**config.mk**
```make
export PLATFORM = asap7
export DESIGN_NAME = pipeline_ctrl
export DESIGN_NICKNAME = d
export VERILOG_FILES = /design/src/rtl/pipeline_ctrl.sv
export SDC_FILE = /design/constraint.sdc
export NUM_CORES = 1
export LEC_CHECK = 0
export BUFFER_PORTS_ARGS = -buffer_cell BUFx2_ASAP7_75t_R
export CAP_MARGIN = 20
export CORE_ASPECT_RATIO = 1.2
export CORE_MARGIN = 1
export CORE_UTILIZATION = 53
export CORNER = BC
export CTS_BUF_LIST = BUFx16f_ASAP7_75t_R
export CTS_CLUSTER_DIAMETER = 20
export DETAILED_ROUTE_END_ITERATION = 12
export PLACE_DENSITY = 0.78
export SLEW_MARGIN = 30
export SYNTH_ARGS = -nofsm -noshare
export SYNTH_HDL_FRONTEND = slang
export SYNTH_SLANG_ARGS = --single-unit
```
**constraint.sdc**
```tcl
# times in ps, capacitances in fF
create_clock -name clk -period 430 [get_ports clk]
set_input_delay 0 -clock clk [delete_from_list [all_inputs] [get_ports clk]]
set_output_delay 0 -clock clk [all_outputs]
set_load 1 [all_outputs]
```
**src/rtl/pipeline_ctrl.sv**
```systemverilog
// pipeline_ctrl: hazard/stall sequencer driving pipeline register loads, flushes, bubbles and perf counters
// Ports: clk, reset (async active-low); icache_read/icache_resp, dcache_req/dcache_resp cache handshakes;
//        br_taken (EX taken branch); ex_is_load/ex_rd/id_rs1/id_rs2 load-use detection;
//        load_pc/load_if_id/load_back load enables; flush_if_id/bubble_id_ex squash controls;
//        stall_cnt/flush_cnt/bubble_cnt wrapping event counters.
module pipeline_ctrl #(
  parameter int CNT_W = 32
) (
  input  logic             clk,
  input  logic             reset,
  input  logic             icache_read,
  input  logic             icache_resp,
  input  logic             dcache_req,
  input  logic             dcache_resp,
  input  logic             br_taken,
  input  logic             ex_is_load,
  input  logic [4:0]       ex_rd,
  input  logic [4:0]       id_rs1,
  input  logic [4:0]       id_rs2,
  output logic             load_pc,
  output logic             load_if_id,
  output logic             load_back,
  output logic             flush_if_id,
  output logic             bubble_id_ex,
  output logic [CNT_W-1:0] stall_cnt,
  output logic [CNT_W-1:0] flush_cnt,
  output logic [CNT_W-1:0] bubble_cnt
);
  typedef enum logic {RUN, MEM_STALL} state_t;
  state_t state_q, state_d;
  logic i_done_q, i_done_d, d_done_q, d_done_d;
  logic [CNT_W-1:0] stall_cnt_q, stall_cnt_d, flush_cnt_q, flush_cnt_d, bubble_cnt_q, bubble_cnt_d;
  logic i_ok, d_ok, advance, load_use, flush, bubble, stalled;
  always_comb begin
    // done flags only carry meaning across a stall; in RUN they are always clear
    i_ok = !icache_read | icache_resp | (state_q == MEM_STALL & i_done_q);
    d_ok = !dcache_req | dcache_resp | (state_q == MEM_STALL & d_done_q);
    advance = i_ok & d_ok;
    stalled = !advance;
    load_use = ex_is_load & (ex_rd != 5'd0) & (ex_rd == id_rs1 | ex_rd == id_rs2);
    flush = advance & br_taken;
    bubble = advance & !br_taken & load_use;
    load_pc = advance & !bubble;
    load_if_id = advance & !bubble;
    load_back = advance;
    flush_if_id = flush;
    bubble_id_ex = bubble;
    state_d = advance ? RUN : MEM_STALL;
    // responses are only captured while their request is up, so stray pulses are dropped
    i_done_d = advance ? 1'b0 : (i_ok & icache_read) | (state_q == MEM_STALL & i_done_q);
    d_done_d = advance ? 1'b0 : (d_ok & dcache_req) | (state_q == MEM_STALL & d_done_q);
    stall_cnt_d = stall_cnt_q + CNT_W'(stalled);
    flush_cnt_d = flush_cnt_q + CNT_W'(flush);
    bubble_cnt_d = bubble_cnt_q + CNT_W'(bubble);
  end
  always_ff @(posedge clk or negedge reset) begin
    if (!reset) begin
      state_q <= RUN;
      i_done_q <= 1'b0;
      d_done_q <= 1'b0;
      stall_cnt_q <= '0;
      flush_cnt_q <= '0;
      bubble_cnt_q <= '0;
    end else begin
      state_q <= state_d;
      i_done_q <= i_done_d;
      d_done_q <= d_done_d;
      stall_cnt_q <= stall_cnt_d;
      flush_cnt_q <= flush_cnt_d;
      bubble_cnt_q <= bubble_cnt_d;
    end
  end
  assign stall_cnt = stall_cnt_q;
  assign flush_cnt = flush_cnt_q;
  assign bubble_cnt = bubble_cnt_q;
endmodule

```
==> flow_metrics.env, run 1 <==
export IMPL_synth_distinct_cells=27
export IMPL_numCtsBuffers=9
export IMPL_vias=5547
export IMPL_diodes=0
export IMPL_grt_pass1_wl_microns=2478
export IMPL_die_x_microns=13.15
export IMPL_rows=49
export IMPL_start_util_pct=53.74
export IMPL_max_stage_delay_ps=84
export IMPL_ant_nets=0
export IMPL_rsz0062_at_grt="false"
export IMPL_cts_root_buf="BUFx16f"
export IMPL_slew_headroom_pct=48.22
export IMPL_drv_cap=0
export IMPL_internal_power_mw=0.9021
export IMPL_p_clk_share_pct=24.2
export IMPL_insertion_delay_ps=39
export IMPL_arrival_ps=318
export IMPL_gr_total_overflow=0
export IMPL_synth_simple_gate_area_share_pct=22.36
export IMPL_post_route_period_util_pct=74.02
export IMPL_synthCells=518
export IMPL_post_cts_resize_count=0
export IMPL_place_ws_ps=130.6
export IMPL_crit_chain="OR2x2 > AO33x2 > INVx4 > AND4x1 > AND2x2 > NOR2x1 > BUFx2"
export IMPL_p_switching_mw=0.4797
export IMPL_crit_type="flip-flop to output pin"
export IMPL_crit_fanout=32
export IMPL_end_kind="output pin"
export IMPL_drtIter0Drc=115
export IMPL_routedWlPerCell_microns=1.815
export IMPL_p_seq_share_pct=36.9
export IMPL_most_common_layout_cells="138 x BUFx2, 116 x INVx1, 99 x DFFASRHQNx1, 99 x TIEHIx1, 74 x XNOR2x2"
export IMPL_clkTransAtPathRegs_ps=9
export IMPL_avgSynthCellArea_sq_um=0.1527
export IMPL_ir_worst_vdd_uv=7353
export IMPL_utilization_pct=67.10
export IMPL_synth_comb_area_leader="simple AND/OR/NAND/NOR gates"
export IMPL_synth_adder_area_share_pct=0
export IMPL_grt_max_degree=64
export IMPL_grt_pass1_vias=5148
export IMPL_drive_gt1_share_pct=34.35
export IMPL_fin_setup_tns_ps=0
export IMPL_layout_cells_non_filler=855
export IMPL_post_route_min_period_ps=318.3
export IMPL_die_area_sq_um=202.3
export IMPL_dpl_cell_count=822
export IMPL_nNetsFinal=775
export IMPL_regArea_sq_um=37.53
export IMPL_place_detailed_hpwl_microns=1141
export IMPL_cts_path_max_buffers=2
export IMPL_ys_ff_latch=99
export IMPL_clock_skew_final_ps=3.473
export IMPL_p_leak_nw=56.30
export IMPL_hold_viol=0
export IMPL_htreeDepth=3
export IMPL_vias_per_cell=6.488
export IMPL_synthTopCellsByArea="DFFASRHQNx1 47%, XNOR2x2 15%, INVx1 6.3%"
export IMPL_core_area_sq_um=147.2
export IMPL_place_gp_congestion=0.5804
export IMPL_synth_top_area_share_pct=47.45
export IMPL_synth_compound_area_share_pct=1.327
export IMPL_crit_slowest_cell="AND4x1"
export IMPL_synth_xor_area_share_pct=20.35
export IMPL_required_ps=430
export IMPL_syn_cell_area_sq_um=79.10
export IMPL_dieHeight_microns=15.38
export IMPL_final_common_cell="BUFx2"
export IMPL_cts_sinks=99
export IMPL_io_pins=124
export IMPL_worstSetupStartpointType="flip-flop"
export IMPL_multi_input_area_sq_um=34.83
export IMPL_track_usage_pct=9.421
export IMPL_n_fill_cell=752
export IMPL_cts_tree="built"
export IMPL_setup_viol=0
export IMPL_drc=0
export IMPL_tightest_slew_ps=165.7
export IMPL_slew_violations=0
export IMPL_ys_warn_count=1
export IMPL_ys_seq_area_share_pct=47.45
export IMPL_routed_wl_microns=1552
export IMPL_fmax_ghz=3.142
export IMPL_area_growth_pct=24.85
export IMPL_power_density_nw_per_um2=13990
export IMPL_pwr_share_comb_pct=38.9
export IMPL_sw_frac_of_total_pct=34.71
export IMPL_yosysTopAreaCell="DFFASRHQNx1"
export IMPL_layout_setup_ws_ps=111.7
export IMPL_hold_path_class="input pin to flip-flop"
export IMPL_io_buffers=123
export IMPL_outcome="finished, final reports clean"
export IMPL_first_pass_iters=4
==> area by class of cell <==
| type | instances | area share (%) |
|---|---|---|
| inverter | 115 | 5.138 |
| sequential | 99 | 38.00 |
| timing repair buffer | 141 | 10.93 |
| clock buffer | 9 | 2.923 |
| tie | 99 | 4.385 |
| multi-input combinational | 287 | 35.27 |
| clock inverter | 7 | 0.4577 |
| tap | 98 | 2.894 |
==> cells by family after synthesis <==
| kind of cell | count (synthesis) |
|---|---|
| compound gates | 10 |
| xor+xnor | 99 |
| flops | 99 |
| other cells | 1 |
| simple gates | 178 |
| buf+inv | 131 |
==> synthesized netlist by cell type, drive strengths merged <==
cell,instances
OAI21,3
OR3,26
OR4,34
NAND2,3
NOR3,5
XNOR2,89
AND2,8
INV,115
AND5,8
NOR2,23
AND3,13
XOR2,10
DFFASRHQN,99
BUF,16
AND4,27
OR5,21
AO33,1
AO21,5
AOI21,1
TIEHI,1
OR2,10
==> critical path: cells and delay by family, from the launching register on <==
family,cells,cell delay (ps)
AOI/OAI and AO/OA,1,41
and+or+nand+nor,4,152
buffers and inverters,2,34
DFF,1,50
==> routing by layer <==
layer	GRT usage (%)	wire length, microns	up-vias
M6	0	0	0
M4	3.549	164	76
M3	18.98	789	378
M7	0	0	-
M5	3.239	59	0
M2	20.46	539	3060
M1	-	-	2033
==> stage by stage <==
| step | hold WS, ps | power (mW) | area, sq um |
|---|---|---|---|
| after CTS | 1.855 | 1.384 | 97.88 |
| after floorplan | -16.90 | 0.9082 | 83.38 |
| after global placement | 13.93 | 1.040 | 93.73 |
| after detailed placement | 14.77 | 1.049 | 93.73 |
| final | 4.985 | 1.382 | 98.75 |
| after global routing | 4.696 | 1.427 | 98.75 |
==> registers in the layout, indices dropped and copies added, names as in the netlist <==
name        count
bubble_cnt     32
flush_cnt      32
stall_cnt      32
d_done_q        1
i_done_q        1
state_q         1
==> repair_timing <==
action,in CTS,in global routing
hold buffers,11,4
hold endpoints to repair,4,20
setup buffers,0,0
==> final timing paths <==
| path | startpoint | endpoint | slack (ps) | cells past startpoint |
|---|---|---|---|---|
| worst max-delay path | state_q | load_if_id | 112 | 7 |
| worst min-delay path | icache_resp | d_done_q | 5 | 5 |
| worst max register to register | state_q | bubble_cnt[15] | 123 | 6 |
| worst min register to register | flush_cnt[31] | flush_cnt[31] | 42 | 2 |
| max in group asynchronous | reset | flush_cnt[1] | 364 | 6 |
| min in group asynchronous | reset | bubble_cnt[30] | 9 | 5 |
==> power groups by stage <==
stage | clock [mW] | sequential (mW) | combinational, mW
after global placement | 0 | 0.514 | 0.526
after detailed placement | 0 | 0.516 | 0.532
after CTS | 0.337 | 0.511 | 0.536
after global routing | 0.347 | 0.517 | 0.563
final | 0.334 | 0.511 | 0.537
after floorplan | 0 | 0.497 | 0.411
Note: power is estimated with default switching activity, not from simulation.
==> run 2: changes to the inputs <==
Clock period 430 ps to 320 ps, I/O delays scaled along.
==> run 2 against run 1 <==
Against the previous run:
- the run now ends with negative hold slack unresolved
- final area fell by 0.52%
- cell count down 0.12%
- clock skew grew 0.88 ps
- worst hold slack worse by 7.4 ps
- setup slack worse by 72 ps
- first-iteration DRC count shrank 1.7%
- non-clock buffer count shrank 1
- global-route usage shrank 0.088 points
- clock-buffer cell count stayed put
- critical path type unchanged
==> flow_metrics.env, run 2 (synthesis results as in run 1) <==
export IMPL_m3_length_microns=764
export IMPL_rsz0062_at_grt="false"
export IMPL_dieHeight_microns=15.38
export IMPL_arrival_ps=280
export IMPL_max_stage_delay_ps=50
export IMPL_cts_root_buf="BUFx16f"
export IMPL_rr_worst_depth=6
export IMPL_crit_slowest_cell="DFFASRHQNx1"
export IMPL_io_pins=124
export IMPL_ir_worst_vdd_uv=11930
export IMPL_drv_cap=0
export IMPL_rows=49
export IMPL_hold_path_class="input pin to async pin"
export IMPL_drc=0
export IMPL_tightest_slew_ps=109.9
export IMPL_start_util_pct=53.74
export IMPL_crit_chain="OR2x2 > AO33x2 > INVx4 > AND4x1 > BUFx3 > AND2x2 > NOR2x1 > BUFx2"
export IMPL_startpoint="state_q"
export IMPL_m2Wirelength_microns=519
export IMPL_setup_worst_path_end="load_pc"
export IMPL_place_ws_ps=54.03
export IMPL_first_pass_iters=3
export IMPL_routedWlPerCell_microns=1.773
export IMPL_post_route_period_util_pct=87.61
export IMPL_r2r_end="stall_cnt[16]"
export IMPL_layout_setup_ws_ps=39.66
export IMPL_cts_sinks=99
export IMPL_core_area_sq_um=147.2
export IMPL_drtIter0Drc=113
export IMPL_diodes=0
export IMPL_area_growth_pct=24.20
export IMPL_die_area_sq_um=202.3
export IMPL_numCtsBuffers=9
export IMPL_outcome="finished with violations"
export IMPL_n_fill_cell=755
export IMPL_violations="negative hold slack"
export IMPL_die_x_microns=13.15
export IMPL_fin_area_sq_um=98.24
export IMPL_place_gp_congestion=0.5812
export IMPL_finalHoldWorstSlack_ps=-2.445
export IMPL_worstSetupPathDepth=8
export IMPL_rr_startpoint="state_q"
export IMPL_required_ps=320
export IMPL_track_usage_pct=9.333
export IMPL_setup_viol=0
export IMPL_p_total_mw=1.847
export IMPL_vias_per_cell=6.495
export IMPL_cts_tree="built"
export IMPL_grt_pass1_wl_microns=2473
export IMPL_routed_wl_microns=1514
export IMPL_ff2ff_setup_slack_ps=50
export IMPL_slew_violations=0
export IMPL_vias=5547
export IMPL_post_cts_resize_count=0
export IMPL_clock_skew_final_ps=4.357
export IMPL_cp_top_family="simple AND/OR/NAND/NOR gates"
export IMPL_cts_path_max_buffers=2
export IMPL_post_route_min_period_ps=280.3
export IMPL_path_buf_inv=3
export IMPL_hold_viol=3
export IMPL_insertion_delay_ps=40
export IMPL_end_kind="output pin"
export IMPL_p_leak_nw=55.81
export IMPL_crit_fanout=32
export IMPL_fin_setup_tns_ps=0
export IMPL_drive_gt1_share_pct=34.39
export IMPL_ant_nets=0
export IMPL_gr_total_overflow=0
export IMPL_fmax_ghz=3.567
export IMPL_io_buffers=123
export IMPL_wl_m4_microns=179
export IMPL_most_common_layout_cells="137 x BUFx2, 115 x INVx1, 99 x DFFASRHQNx1, 99 x TIEHIx1, 74 x XNOR2x2"
export IMPL_slew_headroom_pct=65.66
export IMPL_grt_max_degree=61
export IMPL_crit_type="flip-flop to output pin"
export IMPL_place_area_sq_um=93.91
export IMPL_final_common_cell="BUFx2"
export IMPL_place_detailed_hpwl_microns=1135
export IMPL_worstSetupStartpointType="flip-flop"
export IMPL_nNetsFinal=774
export IMPL_htreeDepth=3
export IMPL_power_density_nw_per_um2=18800
export IMPL_grt_pass1_vias=5244
export IMPL_clkTransAtPathRegs_ps=10
## run 2: cell count changes in the layout (fill, tap and decap cells not counted), sizes merged
| cell | change |
|---|---|
| BUF | -1 |
## run 2: repair_timing
action                                  CTS  global route
endpoints found under the setup margin    0             0
hold buffers                             14             0
setup buffers                             0             0
endpoints found under the hold margin    43             0
## run 2: stage by stage
stage          util [%]  cells
2_1_floorplan         -    616
3_3_place_gp      63.81    824
3_5_place_dp      63.81    824
4_1_cts           66.75    854
5_1_grt           66.75    854
6_report          66.75    854
## run 2: worst min-delay path by stage
stage	slack, ps	depth (start not counted)	end	from
CTS	0.8	5	d_done_q	icache_resp
finish	-2	3	bubble_cnt[22]	reset
detailed placement	15	2	d_done_q	icache_read
global route	3	3	bubble_cnt[22]	reset
global placement	14	2	d_done_q	icache_read
floorplan	-17	0	bubble_cnt[0]	reset
## run 2: cell type report
cell class / count / area (sq um) / share of cell area [%]
clock buffer: 9 / 2.887 / 2.939
tap: 98 / 2.858 / 2.909
clock inverter: 7 / 0.4228 / 0.4304
tie: 99 / 4.330 / 4.408
sequential: 99 / 37.53 / 38.20
multi-input combinational: 287 / 34.83 / 35.46
inverter: 115 / 5.074 / 5.165
timing repair buffer: 140 / 10.31 / 10.49
## run 2: tightest hold or removal path: stages
cell	delay [ps]
BUFx2	10
BUFx2	11
BUFx2	40
## run 2: layer usage
metal  global-route usage (%)  vias up  share of wire [%]
M1                          -     2036                  -
M2                      19.98     3070                 34
M3                      19.26      373                 50
M4                      3.975       68                 12
M5                      2.471        0                3.3
M6                          0        0                  0
M7                          0        -                  0
## run 2: report_power, final
group          internal [mW]  switching [mW]  leakage [nW]
logic                  0.393           0.326          40.8
registers              0.554           0.131          11.8
clock network          0.263           0.182          3.18
==> run 3: changes to the inputs <==
Settings changed: CORE_ASPECT_RATIO 1.2 to default, PLACE_DENSITY 0.78 to 0.84.
==> run 3 against run 2 <==
Against the previous run:
- the flow now finishes without violations
- clock power grew 3%
- worst hold slack better by 5.2 ps
- sequential cell count did not move
- via count about the same
- critical path type unchanged
- largest cell class unchanged
- highest routed layer unchanged
==> flow_metrics.env, run 3 (synthesis results as in run 1) <==
export IMPL_outcome="finished, final reports clean"
export IMPL_ir_worst_vdd_uv=5855
export IMPL_die_area_sq_um=202.1
export IMPL_area_growth_pct=24.04
export IMPL_ff2ff_setup_slack_ps=46
export IMPL_end_kind="output pin"
export IMPL_start_util_pct=54.80
export IMPL_fin_setup_tns_ps=0
export IMPL_n_fill_cell=716
export IMPL_grt_pass1_wl_microns=2456
export IMPL_worstSetupStartpointType="flip-flop"
export IMPL_most_common_layout_cells="135 x BUFx2, 114 x INVx1, 99 x DFFASRHQNx1, 99 x TIEHIx1, 74 x XNOR2x2"
export IMPL_wl_m4_microns=162
export IMPL_cts_setup_buffers=0
export IMPL_track_usage_pct=9.446
export IMPL_die_x_microns=14.22
export IMPL_drtIter0Drc=132
export IMPL_m2Wirelength_microns=501
export IMPL_htreeDepth=3
export IMPL_hold_viol=0
export IMPL_dieHeight_microns=14.22
export IMPL_hold_path_class="input pin to async pin"
export IMPL_cts_path_max_buffers=2
export IMPL_drive_gt1_share_pct=34.35
export IMPL_slew_headroom_pct=43.74
export IMPL_p_leak_nw=55.84
export IMPL_place_ws_ps=53.17
export IMPL_cts_sinks=99
export IMPL_p_total_mw=1.864
export IMPL_rsz0062_at_grt="false"
export IMPL_diodes=0
export IMPL_crit_type="flip-flop to output pin"
export IMPL_drv_cap=0
export IMPL_clock_skew_final_ps=3.533
export IMPL_layout_setup_ws_ps=33.98
export IMPL_clkTransAtPathRegs_ps=11
export IMPL_first_pass_iters=3
export IMPL_core_area_sq_um=144.3
export IMPL_gr_total_overflow=0
export IMPL_place_gp_congestion=0.5458
export IMPL_crit_fanout=32
export IMPL_cts_root_buf="BUFx16f"
export IMPL_cts_tree="built"
export IMPL_grt_pass1_vias=5244
export IMPL_place_detailed_hpwl_microns=1137
export IMPL_finalHoldWorstSlack_ps=2.722
export IMPL_grt_max_degree=52
export IMPL_vias=5550
export IMPL_vias_per_cell=6.591
export IMPL_power_density_nw_per_um2=19000
export IMPL_required_ps=320
export IMPL_ant_nets=0
export IMPL_place_area_sq_um=93.62
export IMPL_drc=0
export IMPL_final_common_cell="BUFx2"
export IMPL_post_cts_resize_count=0
export IMPL_io_buffers=123
export IMPL_nNetsFinal=772
export IMPL_rr_worst_depth=6
export IMPL_setup_viol=0
export IMPL_routed_wl_microns=1526
export IMPL_slew_violations=0
export IMPL_arrival_ps=286
export IMPL_tightest_slew_ps=180.0
export IMPL_fmax_ghz=3.496
export IMPL_io_pins=124
export IMPL_cts_hold_buf=12
export IMPL_fin_area_sq_um=98.11
export IMPL_post_route_min_period_ps=286.0
export IMPL_post_route_period_util_pct=89.38
export IMPL_insertion_delay_ps=38
export IMPL_rows=44
export IMPL_m3_length_microns=789
export IMPL_routedWlPerCell_microns=1.812
export IMPL_numCtsBuffers=9
run 3: final timing paths:
check	start	to
setup / recovery	state_q	load_pc
hold reg to reg	flush_cnt[26]	flush_cnt[26]
min in group clk	icache_resp	d_done_q
hold / removal	reset	flush_cnt[31]
setup reg to reg	state_q	stall_cnt[16]
max in group asynchronous	reset	bubble_cnt[28]
run 3: metal layers:
metal  GRT usage [%]  share of wire [%]
M6                 0                  0
M3             19.33                 52
M4             3.087                 11
M7                 0                  0
M5             3.702                4.8
M2             20.20                 33
run 3: area by class of cell:
type	count	area (sq um)	area share [%]
clock buffer	9	2.887	2.942
clock inverter	7	0.7290	0.7431
inverter	115	5.074	5.172
multi-input combinational	287	34.83	35.50
sequential	99	37.53	38.25
tap	88	2.566	2.616
tie	99	4.330	4.414
timing repair buffer	138	10.16	10.36
run 3: critical path: stages, from the launching register on:
cell         delay, ps
DFFASRHQNx1         51
OR2x2               22
AO33x2              41
INVx4               16
AND4x1              24
BUFx3               30
AND2x2              28
NOR2x1              11
BUFx2               18
run 3: through the flow:
stage	util [%]	cells
3_5_place_dp	64.86	814
4_1_cts	67.97	842
5_1_grt	67.97	842
3_3_place_gp	64.86	814
2_1_floorplan	-	616
6_report	67.97	842
run 3: power by group:
group          switching, mW  internal, mW  total [mW]
clock                  0.192         0.266       0.458
sequential             0.131         0.554       0.685
combinational          0.329         0.392       0.721
